<file path="config.mk">
export PLATFORM = asap7
export DESIGN_NAME = seg_scan_receiver
export DESIGN_NICKNAME = d
export VERILOG_FILES = /design/src/rtl/seg_scan_receiver_pkg.sv /design/src/rtl/seg_scan_receiver_decode.sv /design/src/rtl/seg_scan_receiver.sv
export SDC_FILE = /design/constraint.sdc
export NUM_CORES = 1
export LEC_CHECK = 0
export BUFFER_PORTS_ARGS = -buffer_cell BUFx2_ASAP7_75t_R
export CORE_MARGIN = 2
export CORE_UTILIZATION = 37
export CORNER = TC
export DETAILED_ROUTE_END_ITERATION = 10
export GPL_TIMING_DRIVEN = 0
export PLACE_DENSITY_LB_ADDON = 0.08
export SYNTH_ARGS = -nofsm -noshare
export SYNTH_HDL_FRONTEND = slang
export SYNTH_SLANG_ARGS = --single-unit
</file>
<file path="constraint.sdc">
# times in ps, capacitances in fF
create_clock -name clock -period 1045 [get_ports clock]
set_clock_uncertainty 10 [all_clocks]
set_input_delay 261.25 -clock clock [delete_from_list [all_inputs] [get_ports clock]]
set_output_delay 261.25 -clock clock [all_outputs]
set_load 10 [all_outputs]
</file>
<file path="src/rtl/seg_scan_receiver_pkg.sv">
// Shared definitions for the segment-scan receiver.
//   - 7-bit segment pattern constants {g,f,e,d,c,b,a}, active-high
//   - scan FSM state encoding
//   - digit index width and one-hot strobe to slot index helper
package seg_scan_receiver_pkg;

    localparam int DIGIT_IDX_W = 2;

    typedef logic [DIGIT_IDX_W-1:0] digit_idx_t;

    localparam logic [6:0] SEG_0     = 7'h3F;
    localparam logic [6:0] SEG_1     = 7'h06;
    localparam logic [6:0] SEG_2     = 7'h5B;
    localparam logic [6:0] SEG_3     = 7'h4F;
    localparam logic [6:0] SEG_4     = 7'h66;
    localparam logic [6:0] SEG_5     = 7'h6D;
    localparam logic [6:0] SEG_6     = 7'h7D;
    localparam logic [6:0] SEG_7     = 7'h07;
    localparam logic [6:0] SEG_8     = 7'h7F;
    localparam logic [6:0] SEG_9     = 7'h6F;
    localparam logic [6:0] SEG_BLANK = 7'h00;

    localparam logic [1:0] ST_IDLE   = 2'd0;
    localparam logic [1:0] ST_SETTLE = 2'd1;
    localparam logic [1:0] ST_HOLD   = 2'd2;

    // Only called with a one-hot strobe; anything else maps to slot 0.
    function automatic digit_idx_t sel_to_idx(input logic [3:0] sel);
        digit_idx_t idx;
        case (sel)
            4'b0001: idx = 2'd0;
            4'b0010: idx = 2'd1;
            4'b0100: idx = 2'd2;
            4'b1000: idx = 2'd3;
            default: idx = 2'd0;
        endcase
        return idx;
    endfunction

endpackage

</file>
<file path="src/rtl/seg_scan_receiver_decode.sv">
// seg7_decode: combinational 7-segment pattern to BCD decoder.
//   seg_i   [6:0] pattern {g,f,e,d,c,b,a}, active-high
//   valid_o       pattern is a known digit or blank
//   blank_o       pattern is all-off
//   bcd_o   [3:0] decoded digit; 0 for blank and for unknown patterns
module seg7_decode
    import seg_scan_receiver_pkg::*;
(
    input  logic [6:0] seg_i,
    output logic       valid_o,
    output logic       blank_o,
    output logic [3:0] bcd_o
);

    always_comb begin
        valid_o = 1'b1;
        blank_o = 1'b0;
        bcd_o   = 4'd0;
        case (seg_i)
            SEG_0:     bcd_o = 4'd0;
            SEG_1:     bcd_o = 4'd1;
            SEG_2:     bcd_o = 4'd2;
            SEG_3:     bcd_o = 4'd3;
            SEG_4:     bcd_o = 4'd4;
            SEG_5:     bcd_o = 4'd5;
            SEG_6:     bcd_o = 4'd6;
            SEG_7:     bcd_o = 4'd7;
            SEG_8:     bcd_o = 4'd8;
            SEG_9:     bcd_o = 4'd9;
            SEG_BLANK: blank_o = 1'b1;
            default:   valid_o = 1'b0;
        endcase
    end

endmodule

</file>
<file path="src/rtl/seg_scan_receiver.sv">
// seg_scan_receiver: rebuilds the four digits shown by a multiplexed
// 7-segment scan and publishes them once the same frame was seen for
// STABLE_FRAMES consecutive complete scans.
//   clock, reset             system clock, async active-high reset
//   segment_in [6:0]         segment lines {g,f,e,d,c,b,a} (asynchronous)
//   byte_sel_in [3:0]        one-hot digit strobe, bit0 = rightmost digit
//   colon_in                 colon line
//   digits_out [15:0]        {d3,d2,d1,d0} BCD
//   blank_out [3:0]          per-digit blank flag
//   colon_out                colon of the published frame
//   frame_valid, frame_err   one-cycle pulses: published / discarded
//   stalled                  strobes frozen for TIMEOUT_CYCLES
//
// state  | meaning
// IDLE   | waiting for a legal one-hot strobe
// SETTLE | strobe held, counting settle cycles before capture
// HOLD   | slot captured, waiting for the strobe to move on
module seg_scan_receiver
    import seg_scan_receiver_pkg::*;
#(
    parameter int SETTLE_CYCLES  = 3,
    parameter int STABLE_FRAMES  = 2,
    parameter int TIMEOUT_CYCLES = 1023
) (
    input  logic        clock,
    input  logic        reset,
    input  logic [6:0]  segment_in,
    input  logic [3:0]  byte_sel_in,
    input  logic        colon_in,
    output logic [15:0] digits_out,
    output logic [3:0]  blank_out,
    output logic        colon_out,
    output logic        frame_valid,
    output logic        frame_err,
    output logic        stalled
);

    localparam logic [3:0] SETTLE_TC = 4'(SETTLE_CYCLES);
    localparam logic [2:0] STABLE_TC = 3'(STABLE_FRAMES);
    localparam logic [9:0] TMO_TC    = 10'(TIMEOUT_CYCLES);

    logic [6:0]  seg_s1_q, seg_s2_q;
    logic [3:0]  sel_s1_q, sel_s2_q, sel_prev_q;
    logic        col_s1_q, col_s2_q;

    logic [1:0]  state_q, state_d;
    logic [3:0]  settle_q, settle_d;
    logic [3:0]  cap_sel_q, cap_sel_d;

    logic [3:0]  seen_q, seen_d;
    logic [15:0] cand_dig_q, cand_dig_d;
    logic [3:0]  cand_blank_q, cand_blank_d;
    logic        cand_colon_q, cand_colon_d;
    logic        bad_q, bad_d;

    logic [15:0] ref_dig_q, ref_dig_d;
    logic [3:0]  ref_blank_q, ref_blank_d;
    logic        ref_colon_q, ref_colon_d;
    logic [2:0]  stable_q, stable_d;

    logic [15:0] dig_out_q, dig_out_d;
    logic [3:0]  blank_out_q, blank_out_d;
    logic        colon_out_q, colon_out_d;
    logic        valid_q, valid_d;
    logic        err_q, err_d;
    logic        stalled_q, stalled_d;
    logic [9:0]  tmo_q, tmo_d;

    logic        dec_valid, dec_blank;
    logic [3:0]  dec_bcd;
    logic        sel_change, tmo_hit, complete, capture;
    digit_idx_t  slot;

    seg7_decode u_decode (
        .seg_i   (seg_s2_q),
        .valid_o (dec_valid),
        .blank_o (dec_blank),
        .bcd_o   (dec_bcd)
    );

    assign sel_change = (sel_s2_q != sel_prev_q);
    assign tmo_hit    = (tmo_q == TMO_TC);
    assign complete   = (seen_q == 4'hF);
    assign slot       = sel_to_idx(cap_sel_q);

    always_comb begin
        state_d      = state_q;
        settle_d     = settle_q;
        cap_sel_d    = cap_sel_q;
        seen_d       = seen_q;
        cand_dig_d   = cand_dig_q;
        cand_blank_d = cand_blank_q;
        cand_colon_d = cand_colon_q;
        bad_d        = bad_q;
        ref_dig_d    = ref_dig_q;
        ref_blank_d  = ref_blank_q;
        ref_colon_d  = ref_colon_q;
        stable_d     = stable_q;
        dig_out_d    = dig_out_q;
        blank_out_d  = blank_out_q;
        colon_out_d  = colon_out_q;
        valid_d      = 1'b0;
        err_d        = 1'b0;
        capture      = 1'b0;

        // Timeout counter and stalled level
        if (sel_change) begin
            tmo_d     = 10'd0;
            stalled_d = 1'b0;
        end else begin
            tmo_d     = (tmo_q == 10'h3FF) ? tmo_q : tmo_q + 10'd1;
            stalled_d = tmo_hit ? 1'b1 : stalled_q;
        end

        // Strobe FSM; cap_sel is always one-hot, so an illegal sel
        // also shows up as a mismatch against it.
        case (state_q)
            ST_IDLE: begin
                if ($onehot(sel_s2_q)) begin
                    state_d   = ST_SETTLE;
                    settle_d  = 4'd1;
                    cap_sel_d = sel_s2_q;
                end
            end
            ST_SETTLE: begin
                if (sel_s2_q != cap_sel_q) begin
                    state_d = ST_IDLE;
                end else if (settle_q == SETTLE_TC) begin
                    capture = 1'b1;
                    state_d = ST_HOLD;
                end else begin
                    settle_d = settle_q + 4'd1;
                end
            end
            ST_HOLD: begin
                if (sel_s2_q != cap_sel_q) begin
                    state_d = ST_IDLE;
                end
            end
            default: state_d = ST_IDLE;
        endcase

        // Frame completion; a timeout in the same cycle discards the
        // partial frame and suppresses any pulse.
        if (tmo_hit) begin
            seen_d       = 4'h0;
            stable_d     = 3'd0;
            cand_colon_d = 1'b0;
            bad_d        = 1'b0;
        end else if (complete) begin
            seen_d       = 4'h0;
            cand_colon_d = 1'b0;
            bad_d        = 1'b0;
            if (bad_q) begin
                err_d    = 1'b1;
                stable_d = 3'd0;
            end else begin
                if ({cand_dig_q, cand_blank_q, cand_colon_q} ==
                    {ref_dig_q, ref_blank_q, ref_colon_q}) begin
                    stable_d = (stable_q == STABLE_TC) ? stable_q : stable_q + 3'd1;
                end else begin
                    ref_dig_d   = cand_dig_q;
                    ref_blank_d = cand_blank_q;
                    ref_colon_d = cand_colon_q;
                    stable_d    = 3'd1;
                end
                if (stable_d == STABLE_TC && !stalled_q &&
                    {ref_dig_d, ref_blank_d, ref_colon_d} !=
                    {dig_out_q, blank_out_q, colon_out_q}) begin
                    dig_out_d   = ref_dig_d;
                    blank_out_d = ref_blank_d;
                    colon_out_d = ref_colon_d;
                    valid_d     = 1'b1;
                end
            end
        end

        // Slot capture is applied last so it survives a same-cycle clear.
        if (capture) begin
            seen_d[slot]                 = 1'b1;
            cand_dig_d[{slot, 2'b00} +: 4] = dec_bcd;
            cand_blank_d[slot]           = dec_blank;
            cand_colon_d                 = cand_colon_d | col_s2_q;
            if (!dec_valid) begin
                bad_d = 1'b1;
            end
        end
    end

    always_ff @(posedge clock or posedge reset) begin
        if (reset) begin
            seg_s1_q     <= '0;
            seg_s2_q     <= '0;
            sel_s1_q     <= '0;
            sel_s2_q     <= '0;
            sel_prev_q   <= '0;
            col_s1_q     <= 1'b0;
            col_s2_q     <= 1'b0;
            state_q      <= ST_IDLE;
            settle_q     <= '0;
            cap_sel_q    <= '0;
            seen_q       <= '0;
            cand_dig_q   <= '0;
            cand_blank_q <= '0;
            cand_colon_q <= 1'b0;
            bad_q        <= 1'b0;
            ref_dig_q    <= '0;
            ref_blank_q  <= '0;
            ref_colon_q  <= 1'b0;
            stable_q     <= '0;
            dig_out_q    <= '0;
            blank_out_q  <= '0;
            colon_out_q  <= 1'b0;
            valid_q      <= 1'b0;
            err_q        <= 1'b0;
            stalled_q    <= 1'b0;
            tmo_q        <= '0;
        end else begin
            seg_s1_q     <= segment_in;
            seg_s2_q     <= seg_s1_q;
            sel_s1_q     <= byte_sel_in;
            sel_s2_q     <= sel_s1_q;
            sel_prev_q   <= sel_s2_q;
            col_s1_q     <= colon_in;
            col_s2_q     <= col_s1_q;
            state_q      <= state_d;
            settle_q     <= settle_d;
            cap_sel_q    <= cap_sel_d;
            seen_q       <= seen_d;
            cand_dig_q   <= cand_dig_d;
            cand_blank_q <= cand_blank_d;
            cand_colon_q <= cand_colon_d;
            bad_q        <= bad_d;
            ref_dig_q    <= ref_dig_d;
            ref_blank_q  <= ref_blank_d;
            ref_colon_q  <= ref_colon_d;
            stable_q     <= stable_d;
            dig_out_q    <= dig_out_d;
            blank_out_q  <= blank_out_d;
            colon_out_q  <= colon_out_d;
            valid_q      <= valid_d;
            err_q        <= err_d;
            stalled_q    <= stalled_d;
            tmo_q        <= tmo_d;
        end
    end

    assign digits_out  = dig_out_q;
    assign blank_out   = blank_out_q;
    assign colon_out   = colon_out_q;
    assign frame_valid = valid_q;
    assign frame_err   = err_q;
    assign stalled     = stalled_q;

endmodule

</file>
## Word-level counts from Yosys, hierarchy flattened

Cells that the tools add are included.

| word-level totals | value |
|---|---|
| input port bits | 14 |
| bits in registers | 122 |
| output and inout port bits | 24 |

| cells by class | value |
|---|---|
| shift operators | 2 |
| reductions and logical operators | 15 |
| multiplexer cells | 61 |
| $add $sub $neg | 7 |
| bitwise logic cells | 4 |
| equality and inequality tests | 31 |
| magnitude comparators | 2 |

Operators with widths:

| operator | number |
|---|---|
| 16-bit two-way mux | 4 |
| 7-bit equality test (second input constant) | 7 |
| 4-bit two-way mux | 10 |
| 4-bit one-hot mux with 9 select lines | 1 |
| 1-bit two-way mux | 26 |
| 3-bit two-way mux | 8 |
| 21-bit equality test | 1 |
| 21-bit != test | 1 |
| 10-bit two-way mux | 2 |
| 16-bit bitwise mux | 1 |
| 4-bit by 6-bit variable shift with 16-bit output (first input constant) | 1 |
| 4-bit by 6-bit variable part select with 16-bit output | 1 |
| 7-bit by 3-bit equality test with 1-bit output (second input constant) | 2 |
| 2-bit one-hot mux with 3 select lines | 2 |
| 11-bit OR reduction | 1 |
| 10-bit by 1-bit adder with 10-bit output (second input constant) | 1 |
| 10-bit equality test (second input constant) | 1 |
| 2-bit != test (second input constant) | 5 |
| 4-bit by 2-bit equality test with 1-bit output (second input constant) | 2 |
| 4-bit equality test (second input constant) | 2 |
| 2-bit two-way mux | 4 |
| 4-bit != test | 2 |
| 4-bit one-hot mux with 2 select lines | 1 |
| 4-bit AND reduction | 2 |
| 26 further kinds | 34 |

## Depth between registers and ports, before layout

Gate-level depths: netlist (run 1).

| logic depth | value |
|---|---|
| word-level depth | 13 |
| depth in mapped cells | 8 |

## By module

Synthesis (run 1) repeated with hierarchy kept, for this count alone.

| unflattened totals | value |
|---|---|
| cell total of the unflattened synthesis | 537 |
| area, all modules | 86.795 µm² |

Modules (own cells, without submodules):

| module | instances | cells each | area an instance (µm²) | seq. area each (µm²) |
|---|---|---|---|---|
| seg_scan_receiver | 1 | 500 | 83.441 | 46.248 |
| seg7_decode | 1 | 37 | 3.353 | 0.000 |

## Worst setup path after synthesis (run 1)

Ideal clock, no wire load.

| timing | value |
|---|---|
| path type | reg-to-output |
| from | register stalled_q (netlist: stalled) |
| to | output stalled |
| path slack | 619.2 ps |
| buffers on the path | 1 |
| arrival time | 154.6 ps |
| cell stages (with the launch flop) | 3 |
| cells stage by stage | DFFASRHQNx1 BUFx2 INVx1 |

RTL lines:

| element | RTL line | RTL |
|---|---|---|
| from (decl) | seg_scan_receiver.sv:66 | `logic stalled_q, stalled_d;` |
| from (signal assigned) | seg_scan_receiver.sv:243 | `stalled_q <= stalled_d;` |
| to (decl) | seg_scan_receiver.sv:35 | `output logic stalled` |

No word-level cell between the ends.

## Final worst setup path (run 1)

| timing | value |
|---|---|
| from | register stalled_q (netlist: stalled) |
| to | output stalled |

No word-level cell between the ends.

==> qor.yml, run 1 <==
worst_setup_path:
  r2r_setup_slack_ps: 652
  worstSetupStartpoint: "stalled$_DFFE_PP0P_"
  end_kind: "output pin"
  crit_end: "stalled"
  reg2reg_to: "digits_out[0]$_DFFE_PP0P_"
  critPathMostFrequentCell: "BUFx2"
  r2r_cells: 7
  path_max_fanout: 10
  cp_slowest_cell: "DFFASRHQNx1"
  crit_required_ps: 774
  arrival_ps: 259
  max_stage_delay_ps: 75
  cp_cell_sequence: "BUFx2 > INVx1 > BUFx2"
  startpoint_type: "register"
  reg2reg_from: "cand_blank_q[0]$_DFFE_PP0P_"
  crit_type: "reg2out"
power:
  p_leak_nw: 87.45
  power_density_mw_per_mm2: 3452
  ir_drop_mv: 1.092
timing:
  hold_viol_final: 0
  fmaxAchievable_mhz: 1887
  worst_slew_pin_slew_ps: 108.1
  fin_hold_ws_ps: 32.93
  layout_min_cycle_time_ps: 529.9
  post-route-period-util_pct: 50.71
  setup_tns_ps: 0
  max-slew-margin-rel_pct: 66.20
  setup_violations: 0
  drv_slew: 0
  rsz0062_at_grt: "false"
place:
  io_buffers: 37
  placed_cells: 831
  gp_congestion: 0.5393
  detailed_place_hpwl_um: 1251
  placed_area_um2: 101.7
drt:
  first_pass_iters: 4
  vias: 5534
  ant_nets: 0
  routed_via_density: 6.413
  drt_iter0_markers: 177
  drc: 0
  wl_per_cell_um: 1.919
  wl_um: 1656
clock_network:
  cts_resized: 0
  cts_tree: "done"
  postCtsSetupBuffers: 0
  cts_buffers: 17
  cts_sinks: 122
  clock_path_buffers: 2
  clock_latency_ps: 83
  path_clk_slew_ps: 15
  h-tree-depth: 4
  cts_hold_buf: 0
  cts_root_buf: "BUFx4"
synth:
  netlist_area_um2: 89.61
  synthTopCellsByArea: "DFFASRHQNx1 52%, XOR2x2 8.1%, AOI21x1 5.6%"
  yosysSeqAreaShare_pct: 51.61
  synthArstFlopShare_pct: 100.0
  synth_most_common_cell: "DFFASRHQNx1"
  yosysWarnings: 1
  synth_flop_cell: "DFFASRHQNx1"
  yosys-top-cells-count: "122 x DFFASRHQNx1, 66 x INVx1, 45 x XOR2x2"
  synth_top_area_cell: "DFFASRHQNx1"
  synth_cells: 557
  synth_cell_types: 30
  avgSynthCellArea_um2: 0.1609
  synth.top_cell.area_share_pct: 51.61
  ys_ff_latch: 122
final_layout:
  drive_gt1_share_pct: 33.38
  diodes: 0
  post-route-cell-area_um2: 106.8
  syn_to_final_growth_pct: 19.22
  stdcell_count: 863
  final_util_pct: 44.79
  fin_nets: 750
  filler_cell_count: 1181
status:
  status: "finished clean"
global_routing:
  grt_remaining_overflow: 0
  grt_max_degree: 50
  grt-busiest-layer: "M2"
  grt_pass1_wl_um: 2678
  grtUsageTotal_pct: 5.337
  use_m2_pct: 12.20
  m3_usage_pct: 10.84
  use_m4_pct: 1.619
  grt_pass1_vias: 5220
floorplan:
  initial_core_util_pct: 37.57
  ios: 38
  rows: 57
  fp.dieArea_um2: 382.7
  core_area_um2: 238.5
  die_y_um: 19.56
  die_x_um: 19.56
run:
  maxCapViolCount: 0
hold_path:
  min_path_type: "reg2reg"
[stage by stage]
step / total power [W] / setup slack, ps
2_1_floorplan: 0.0002072 / 446.2
3_3_place_gp: 0.0002211 / 329.6
3_5_place_dp: 0.0002224 / 598.1
4_1_cts: 0.0003712 / 507.5
5_1_grt: 0.0003824 / 498.4
6_report: 0.0003687 / 515.1
[worst min-delay path by stage]
| stage | startpoint | to | slack (ps) | cells past startpoint |
|---|---|---|---|---|
| after floorplan | col_s1_q$_DFF_PP0_ | col_s2_q$_DFF_PP0_ | 37 | 1 |
| after CTS | sel_s1_q[2]$_DFF_PP0_ | sel_s2_q[2]$_DFF_PP0_ | 33 | 1 |
| after global routing | sel_s1_q[3]$_DFF_PP0_ | sel_s2_q[3]$_DFF_PP0_ | 35 | 1 |
| final | sel_s1_q[2]$_DFF_PP0_ | sel_s2_q[2]$_DFF_PP0_ | 33 | 1 |
| after global placement | seg_s1_q[1]$_DFF_PP0_ | seg_s2_q[1]$_DFF_PP0_ | 37 | 1 |
| after detailed placement | seg_s1_q[2]$_DFF_PP0_ | seg_s2_q[2]$_DFF_PP0_ | 37 | 1 |
[state kept, by name, summed over array words and instances, names as in the netlist, 2 cells and up]
| name | flops |
|---|---|
| blank_out | 4 |
| sel_s2_q | 4 |
| state_q | 2 |
| cand_blank_q | 4 |
| digits_out | 16 |
| sel_s1_q | 4 |
| ref_blank_q | 4 |
| seen_q | 4 |
| ref_dig_q | 16 |
| stable_q | 3 |
| sel_prev_q | 4 |
| cand_dig_q | 16 |
| seg_s1_q | 7 |
| settle_q | 4 |
| tmo_q | 10 |
| cap_sel_q | 4 |
| seg_s2_q | 7 |
[logic make-up after synthesis]
group           after synthesis  share of synthesized area [%]
compound gates              135                          16.84
xor+xnor                     56                          10.02
flops                       122                          51.61
buf+inv                      92                          5.841
other cells                   1                        0.04881
simple gates                151                          15.64
[worst max-delay path, delay by kind of cell (launching register included)]
| family | cells | cell delay (ps) |
|---|---|---|
| DFF | 1 | 75 |
| buffers and inverters | 3 | 100 |
[metal layers]
| metal | vias to the layer above | share of wire (%) | wire (µm) |
|---|---|---|---|
| M7 | - | 0 | 0 |
| M1 | 2114 | - | - |
| M3 | 164 | 51 | 839 |
| M2 | 3227 | 42 | 703 |
| M6 | 0 | 0 | 0 |
| M4 | 29 | 5.0 | 83 |
| M5 | 0 | 1.8 | 30 |
[cell type report]
cell class | count | area, µm² | area share [%]
multi-input cells | 342 | 38.08 | 35.65
flip-flops and latches | 122 | 46.25 | 43.29
clock inverters | 9 | 0.7290 | 0.6824
inverters | 66 | 2.931 | 2.743
tie cells | 122 | 5.336 | 4.995
clock buffers | 23 | 4.374 | 4.094
repair buffers | 39 | 3.455 | 3.235
well taps | 114 | 3.324 | 3.112
plain buffers | 26 | 2.347 | 2.197
[report_power, final]
part,internal [W],leakage (nW),switching (W)
Clock,0.0000887,7.25,0.0000595
Sequential,0.000105,18.6,0.0000170
Combinational,0.0000500,61.6,0.0000481
Total,0.000244,87.5,0.000124
[placed cells by master (no fill, tap or decap), types with 2 or more instances in the layout]
cell | netlist | final
DFFASRHQNx1 | 122 | 122
TIEHIx1 | 1 | 122
INVx1 | 66 | 65
BUFx2 | 19 | 57
XOR2x2 | 45 | 45
AOI21x1 | 43 | 43
OA21x2 | 38 | 38
NAND2x1 | 34 | 34
AND3x1 | 33 | 33
AND2x2 | 25 | 25
OA211x2 | 25 | 25
BUFx10 | 0 | 18
OR3x1 | 17 | 17
OAI21x1 | 15 | 15
OR4x1 | 14 | 14
XNOR2x2 | 11 | 11
AO21x1 | 8 | 8
OR5x1 | 7 | 7
BUFx6f | 6 | 6
OR2x2 | 5 | 5
INVx3 | 0 | 5
AND4x1 | 4 | 4
NOR2x1 | 4 | 4
INVx4 | 0 | 4
NOR3x1 | 3 | 3
BUFx8 | 0 | 3
AO221x1 | 2 | 2
OR3x2 | 2 | 2
OAI22x1 | 2 | 2
AND5x1 | 2 | 2
No activity file was read; power rests on OpenSTA's default activity.
==> run 2, diff against run 1 <==
Settings changed: ABC_AREA set to 1.
Clock period 1045 ps to 440 ps, I/O delays scaled along.
==> qor.yml, run 2 <==
drt:
  wl_um: 1788
  wl_per_cell_um: 1.900
  vias: 5791
  routed_via_density: 6.154
  drc: 0
  m2_length_um: 736
  wl_m3_um: 935
  first_pass_iters: 3
  wl_m4_um: 82
  ant_nets: 0
  drt_iter0_markers: 59
synth:
  ys_ff_latch: 122
  synth.top_cell.area_share_pct: 48.26
  yosysWarnings: 1
  netlist_area_um2: 95.83
  synth_cell_types: 31
  synthTopCellsByArea: "DFFASRHQNx1 48%, XOR2x2 7.2%, OAI21x1 6.2%"
  yosys-top-cells-count: "122 x DFFASRHQNx1, 105 x INVx1, 56 x AO21x1"
  avgSynthCellArea_um2: 0.1519
  synth_top_area_cell: "DFFASRHQNx1"
  synth_flop_cell: "DFFASRHQNx1"
  synth_most_common_cell: "DFFASRHQNx1"
  synthArstFlopShare_pct: 100.0
  synth_cells: 631
  yosysSeqAreaShare_pct: 48.26
timing:
  layout_min_cycle_time_ps: 360.1
  rsz0062_at_grt: "false"
  max-slew-margin-rel_pct: 59.51
  hold_viol_final: 0
  worst_slew_pin_slew_ps: 129.6
  post-route-period-util_pct: 81.84
  setup_tns_ps: 0
  drv_slew: 0
  fmaxAchievable_mhz: 2777
  setup_violations: 0
floorplan:
  core_area_um2: 255.5
  ios: 38
  die_y_um: 20.09
  fp.dieArea_um2: 403.7
  initial_core_util_pct: 37.51
  rows: 59
  die_x_um: 20.09
place:
  gp_congestion: 0.5407
  io_buffers: 37
  detailed_place_hpwl_um: 1365
  placed_cells: 909
global_routing:
  grt_pass1_vias: 5570
  grt_max_degree: 52
  grtUsageTotal_pct: 5.501
  m3_usage_pct: 11.66
  grt_pass1_wl_um: 2875
  use_m2_pct: 12.02
  grt-busiest-layer: "M2"
  use_m4_pct: 1.769
  grt_remaining_overflow: 0
clock_network:
  cts_tree: "done"
  cts_hold_buf: 0
  clock_path_buffers: 2
  cts_sinks: 122
  clock_latency_ps: 84
  cts_root_buf: "BUFx4"
  cts_buffers: 17
  path_clk_slew_ps: 15
  postCtsSetupBuffers: 0
  h-tree-depth: 4
  cts_resized: 0
final_layout:
  syn_to_final_growth_pct: 18.42
  drive_gt1_share_pct: 21.75
  final_cell_mix: "122 x DFFASRHQNx1, 122 x TIEHIx1, 104 x INVx1"
  stdcell_count: 941
  diodes: 0
  fin_nets: 824
status:
  status: "finished clean"
power:
  power_density_mw_per_mm2: 7081
  p_leak_nw: 84.68
  ir_drop_mv: 2.534
worst_setup_path:
  path_max_fanout: 10
  startpoint_type: "register"
  end_kind: "register"
  arrival_ps: 410
  crit_type: "reg2reg"
  crit_required_ps: 490
run:
  maxCapViolCount: 0
hold_path:
  min_path_type: "in2reg"
==> run 2: cell types whose count changed in the layout (fill, tap and decap cells not counted), sizes merged, moves of 13 or more <==
cell / before / now
NOR2: 4 / 54
AO21: 8 / 56
INV: 75 / 113
OAI21: 15 / 51
AOI21: 43 / 9
OA21: 38 / 9
NAND3: 0 / 28
OA211: 25 / 0
NAND2: 34 / 55
AND2: 25 / 8
OR3: 19 / 2
AND3: 33 / 20
==> run 2: where the power goes <==
group	switching, W	internal (W)	leakage [nW]
clock network	0.000141	0.000224	7.61
registers	0.0000169	0.000231	18.5
logic	0.000124	0.0000674	58.6
total	0.000282	0.000522	84.7
==> run 2: cell type report <==
cell class | count | area, µm²
Multi-Input combinational cell | 381 | 43.13
Sequential cell | 122 | 46.25
Tap cell | 118 | 3.441
Buffer | 21 | 1.750
Inverter | 106 | 4.709
Timing Repair Buffer | 39 | 3.572
Fill cell | 1292 | 142.0
Clock inverter | 7 | 0.6269
Clock buffer | 25 | 4.680
Tie cell | 122 | 5.336
==> run 2: per-stage QoR <==
stage                     area [µm²]  hold slack, ps  worst slack, ps  power (W)  util (%)
after floorplan                101.1           36.63            115.5  0.0004152         -
after global placement         107.3           36.69            81.94  0.0004417     41.99
after detailed placement       108.2           37.00            80.78  0.0004448     42.34
after CTS                      113.5           13.75            79.85  0.0008105     44.42
after global routing           113.5           9.617            61.47  0.0008321     44.42
final                          113.5           17.06            79.89  0.0008036     44.42
==> run 2: cells by family (layout without fill, tap and decap cells) <==
| kind of cell | count (synthesis) | after routing | synth area share [%] |
|---|---|---|---|
| buffers and inverters | 127 | 198 | 6.694 |
| other | 1 | 122 | 0.04564 |
| xor gates and xnor gates | 64 | 64 | 10.73 |
| DFF | 122 | 122 | 48.26 |
| and+or+nand+nor | 183 | 183 | 19.63 |
| AOI/OAI and AO/OA | 134 | 134 | 14.65 |
==> run 2: path summary, 6_finish.rpt <==
kind	startpoint	endpoint	slack (ps)	cells past startpoint
setup / recovery	tmo_q[0]$_DFFE_PP0P_	ref_dig_q[12]$_DFFE_PP0P_	80	9
hold / removal	byte_sel_in[1]	sel_s1_q[1]$_DFF_PP0_	17	1
setup reg to reg	tmo_q[0]$_DFFE_PP0P_	ref_dig_q[12]$_DFFE_PP0P_	80	9
hold reg to reg	seg_s1_q[5]$_DFF_PP0_	seg_s2_q[5]$_DFF_PP0_	34	1
max in group asynchronous	reset	ref_dig_q[6]$_DFFE_PP0P_	251	4
min in group asynchronous	reset	tmo_q[0]$_DFFE_PP0P_	31	2
==> run 2: worst max-delay path: stages (launching register included) <==
cell and delay, ps:
DFFASRHQNx1 71, NOR2x2 24, NAND2x2 20, NOR2x1 20
NAND2x1 20, NOR2x1 24, AOI21x1 50, NAND2x2 35
BUFx4f 39, OAI21x1 16
==> run 2: layer usage <==
layer  share of wire (%)  vias up
M5                   1.8        0
M3                    52      150
M7                     0        -
M4                   4.6       40
M2                    41     3368
M6                     0        0
M1                     -     2233
==> run 3, diff against run 2 <==
Clock period 440 ps to 330 ps, I/O delays scaled along.
==> qor.yml, run 3 (synthesis results as in run 2) <==
place:
  post-place-ws_ps: -29.22
  io_buffers: 37
  gp_congestion: 0.5407
  detailed_place_hpwl_um: 1365
  placed_area_um2: 108.2
clock_network:
  h-tree-depth: 4
  cts_tree: "done"
  cts_root_buf: "BUFx4"
  cts_sinks: 122
  clock_path_buffers: 2
  clock_latency_ps: 84
  path_clk_slew_ps: 15
  cts_buffers: 17
floorplan:
  core_area_um2: 255.5
  die_y_um: 20.09
  initial_core_util_pct: 37.51
  die_x_um: 20.09
  rows: 59
  ios: 38
  fp.dieArea_um2: 403.7
drt:
  wl_per_cell_um: 1.873
  routed_via_density: 6.068
  ant_nets: 0
  drt_iter0_markers: 52
  vias: 6019
  first_pass_iters: 3
  wl_um: 1858
  drc: 0
  m2_length_um: 770
  wl_m3_um: 968
  wl_m4_um: 86
worst_setup_path:
  max_stage_delay_ps: 68
  path_max_fanout: 10
  crit_required_ps: 382
  cp_slowest_cell: "DFFASRHQNx1"
  startpoint_type: "register"
  arrival_ps: 370
  cp_cell_sequence: "OR4x1 > NOR2x2 > NAND2x1 > NOR2x2 > AOI21x1 > BUFx6f > INVx3 > BUFx6f > OAI21x1 > NAND2x1"
  end_kind: "register"
  crit_type: "reg2reg"
timing:
  setup_violations: 0
  drv_slew: 0
  post-route-period-util_pct: 96.31
  fmaxAchievable_mhz: 3146
  worst_slew_pin_slew_ps: 127.7
  setup_tns_ps: 0
  hold_viol_final: 0
  rsz0062_at_grt: "true"
  worst_slack_ps: 12.19
  max-slew-margin-rel_pct: 60.10
  fin_hold_ws_ps: 6.402
  layout_min_cycle_time_ps: 317.8
final_layout:
  post-route-cell-area_um2: 118.5
  drive_gt1_share_pct: 27.12
  final_cell_mix: "122 x DFFASRHQNx1, 122 x TIEHIx1, 103 x INVx1"
  filler_cell_count: 1302
  diodes: 0
  syn_to_final_growth_pct: 23.69
  seqCellArea_um2: 46.25
  fin_nets: 875
  multi_input_area_um2: 43.35
global_routing:
  grt_pass1_vias: 5704
  grt_remaining_overflow: 0
  grt_pass1_wl_um: 2938
  grtUsageTotal_pct: 5.630
  grt_max_degree: 52
hold_path:
  min_path_type: "in2reg"
power:
  power_density_mw_per_mm2: 9266
  p_leak_nw: 94.91
  ir_drop_mv: 3.429
  total_power_w: 0.001098
run:
  maxCapViolCount: 0
status:
  status: "finished clean"
-- run 3: layer usage --
layer / track usage, % / part of all wire [%] / vias to the layer above
M1: - / - / 2335
M2: 12.33 / 41 / 3478
M3: 11.99 / 52 / 164
M4: 1.721 / 4.6 / 42
M5: 1.250 / 1.8 / 0
M6: 0 / 0 / 0
M7: 0 / 0 / -
-- run 3: path summary, 6_finish.rpt --
path                                  startpoint                   endpoint  slack, ps  depth (start not counted)
setup / recovery            tmo_q[5]$_DFFE_PP0P_  digits_out[2]$_DFFE_PP0P_         12                         10
hold / removal                    byte_sel_in[0]      sel_s1_q[0]$_DFF_PP0_          6                          2
setup reg to reg            tmo_q[5]$_DFFE_PP0P_  digits_out[2]$_DFFE_PP0P_         12                         10
hold reg to reg            seg_s1_q[5]$_DFF_PP0_      seg_s2_q[5]$_DFF_PP0_         33                          1
max in group asynchronous                  reset   ref_dig_q[6]$_DFFE_PP0P_        156                          5
min in group asynchronous                  reset       tmo_q[0]$_DFFE_PP0P_         21                          3
-- run 3: area by class of cell --
class	count	share of cell area (%)
Inverter	106	3.985
Multi-Input combinational cell	381	36.57
Sequential cell	122	39.02
Buffer	21	1.919
Clock buffer	25	3.948
Clock inverter	7	0.5289
Tie cell	122	4.502
Tap cell	118	2.903
Timing Repair Buffer	90	6.630
-- run 3: power by group --
part	total [W]	internal, W	switching (W)
sequential	0.000327	0.000308	0.0000198
clock	0.000486	0.000298	0.000188
combinational	0.000285	0.000111	0.000174
-- run 3: critical path, delay by kind of cell (launching register included) --
family / cells / cell delay [ps]
AND/OR/NAND/NOR: 5 / 114
flip-flops: 1 / 68
buffers and inverters: 3 / 66
AO/OA/AOI/OAI: 2 / 30
-- run 3: per-stage QoR --
step | utilization (%) | instances
2_1_floorplan | - | 752
3_3_place_gp | 41.99 | 907
3_5_place_dp | 42.34 | 909
4_1_cts | 45.43 | 969
5_1_grt | 46.40 | 992
6_report | 46.40 | 992
-- run 3: what timing repair did --
action	in CTS	in global routing
hold buffers	12	4
gates resized for setup	10	18
endpoints found under the hold margin	12	4
gates cloned	0	1
setup endpoints to repair	48	44
pin swaps	1	4
setup buffers	16	18
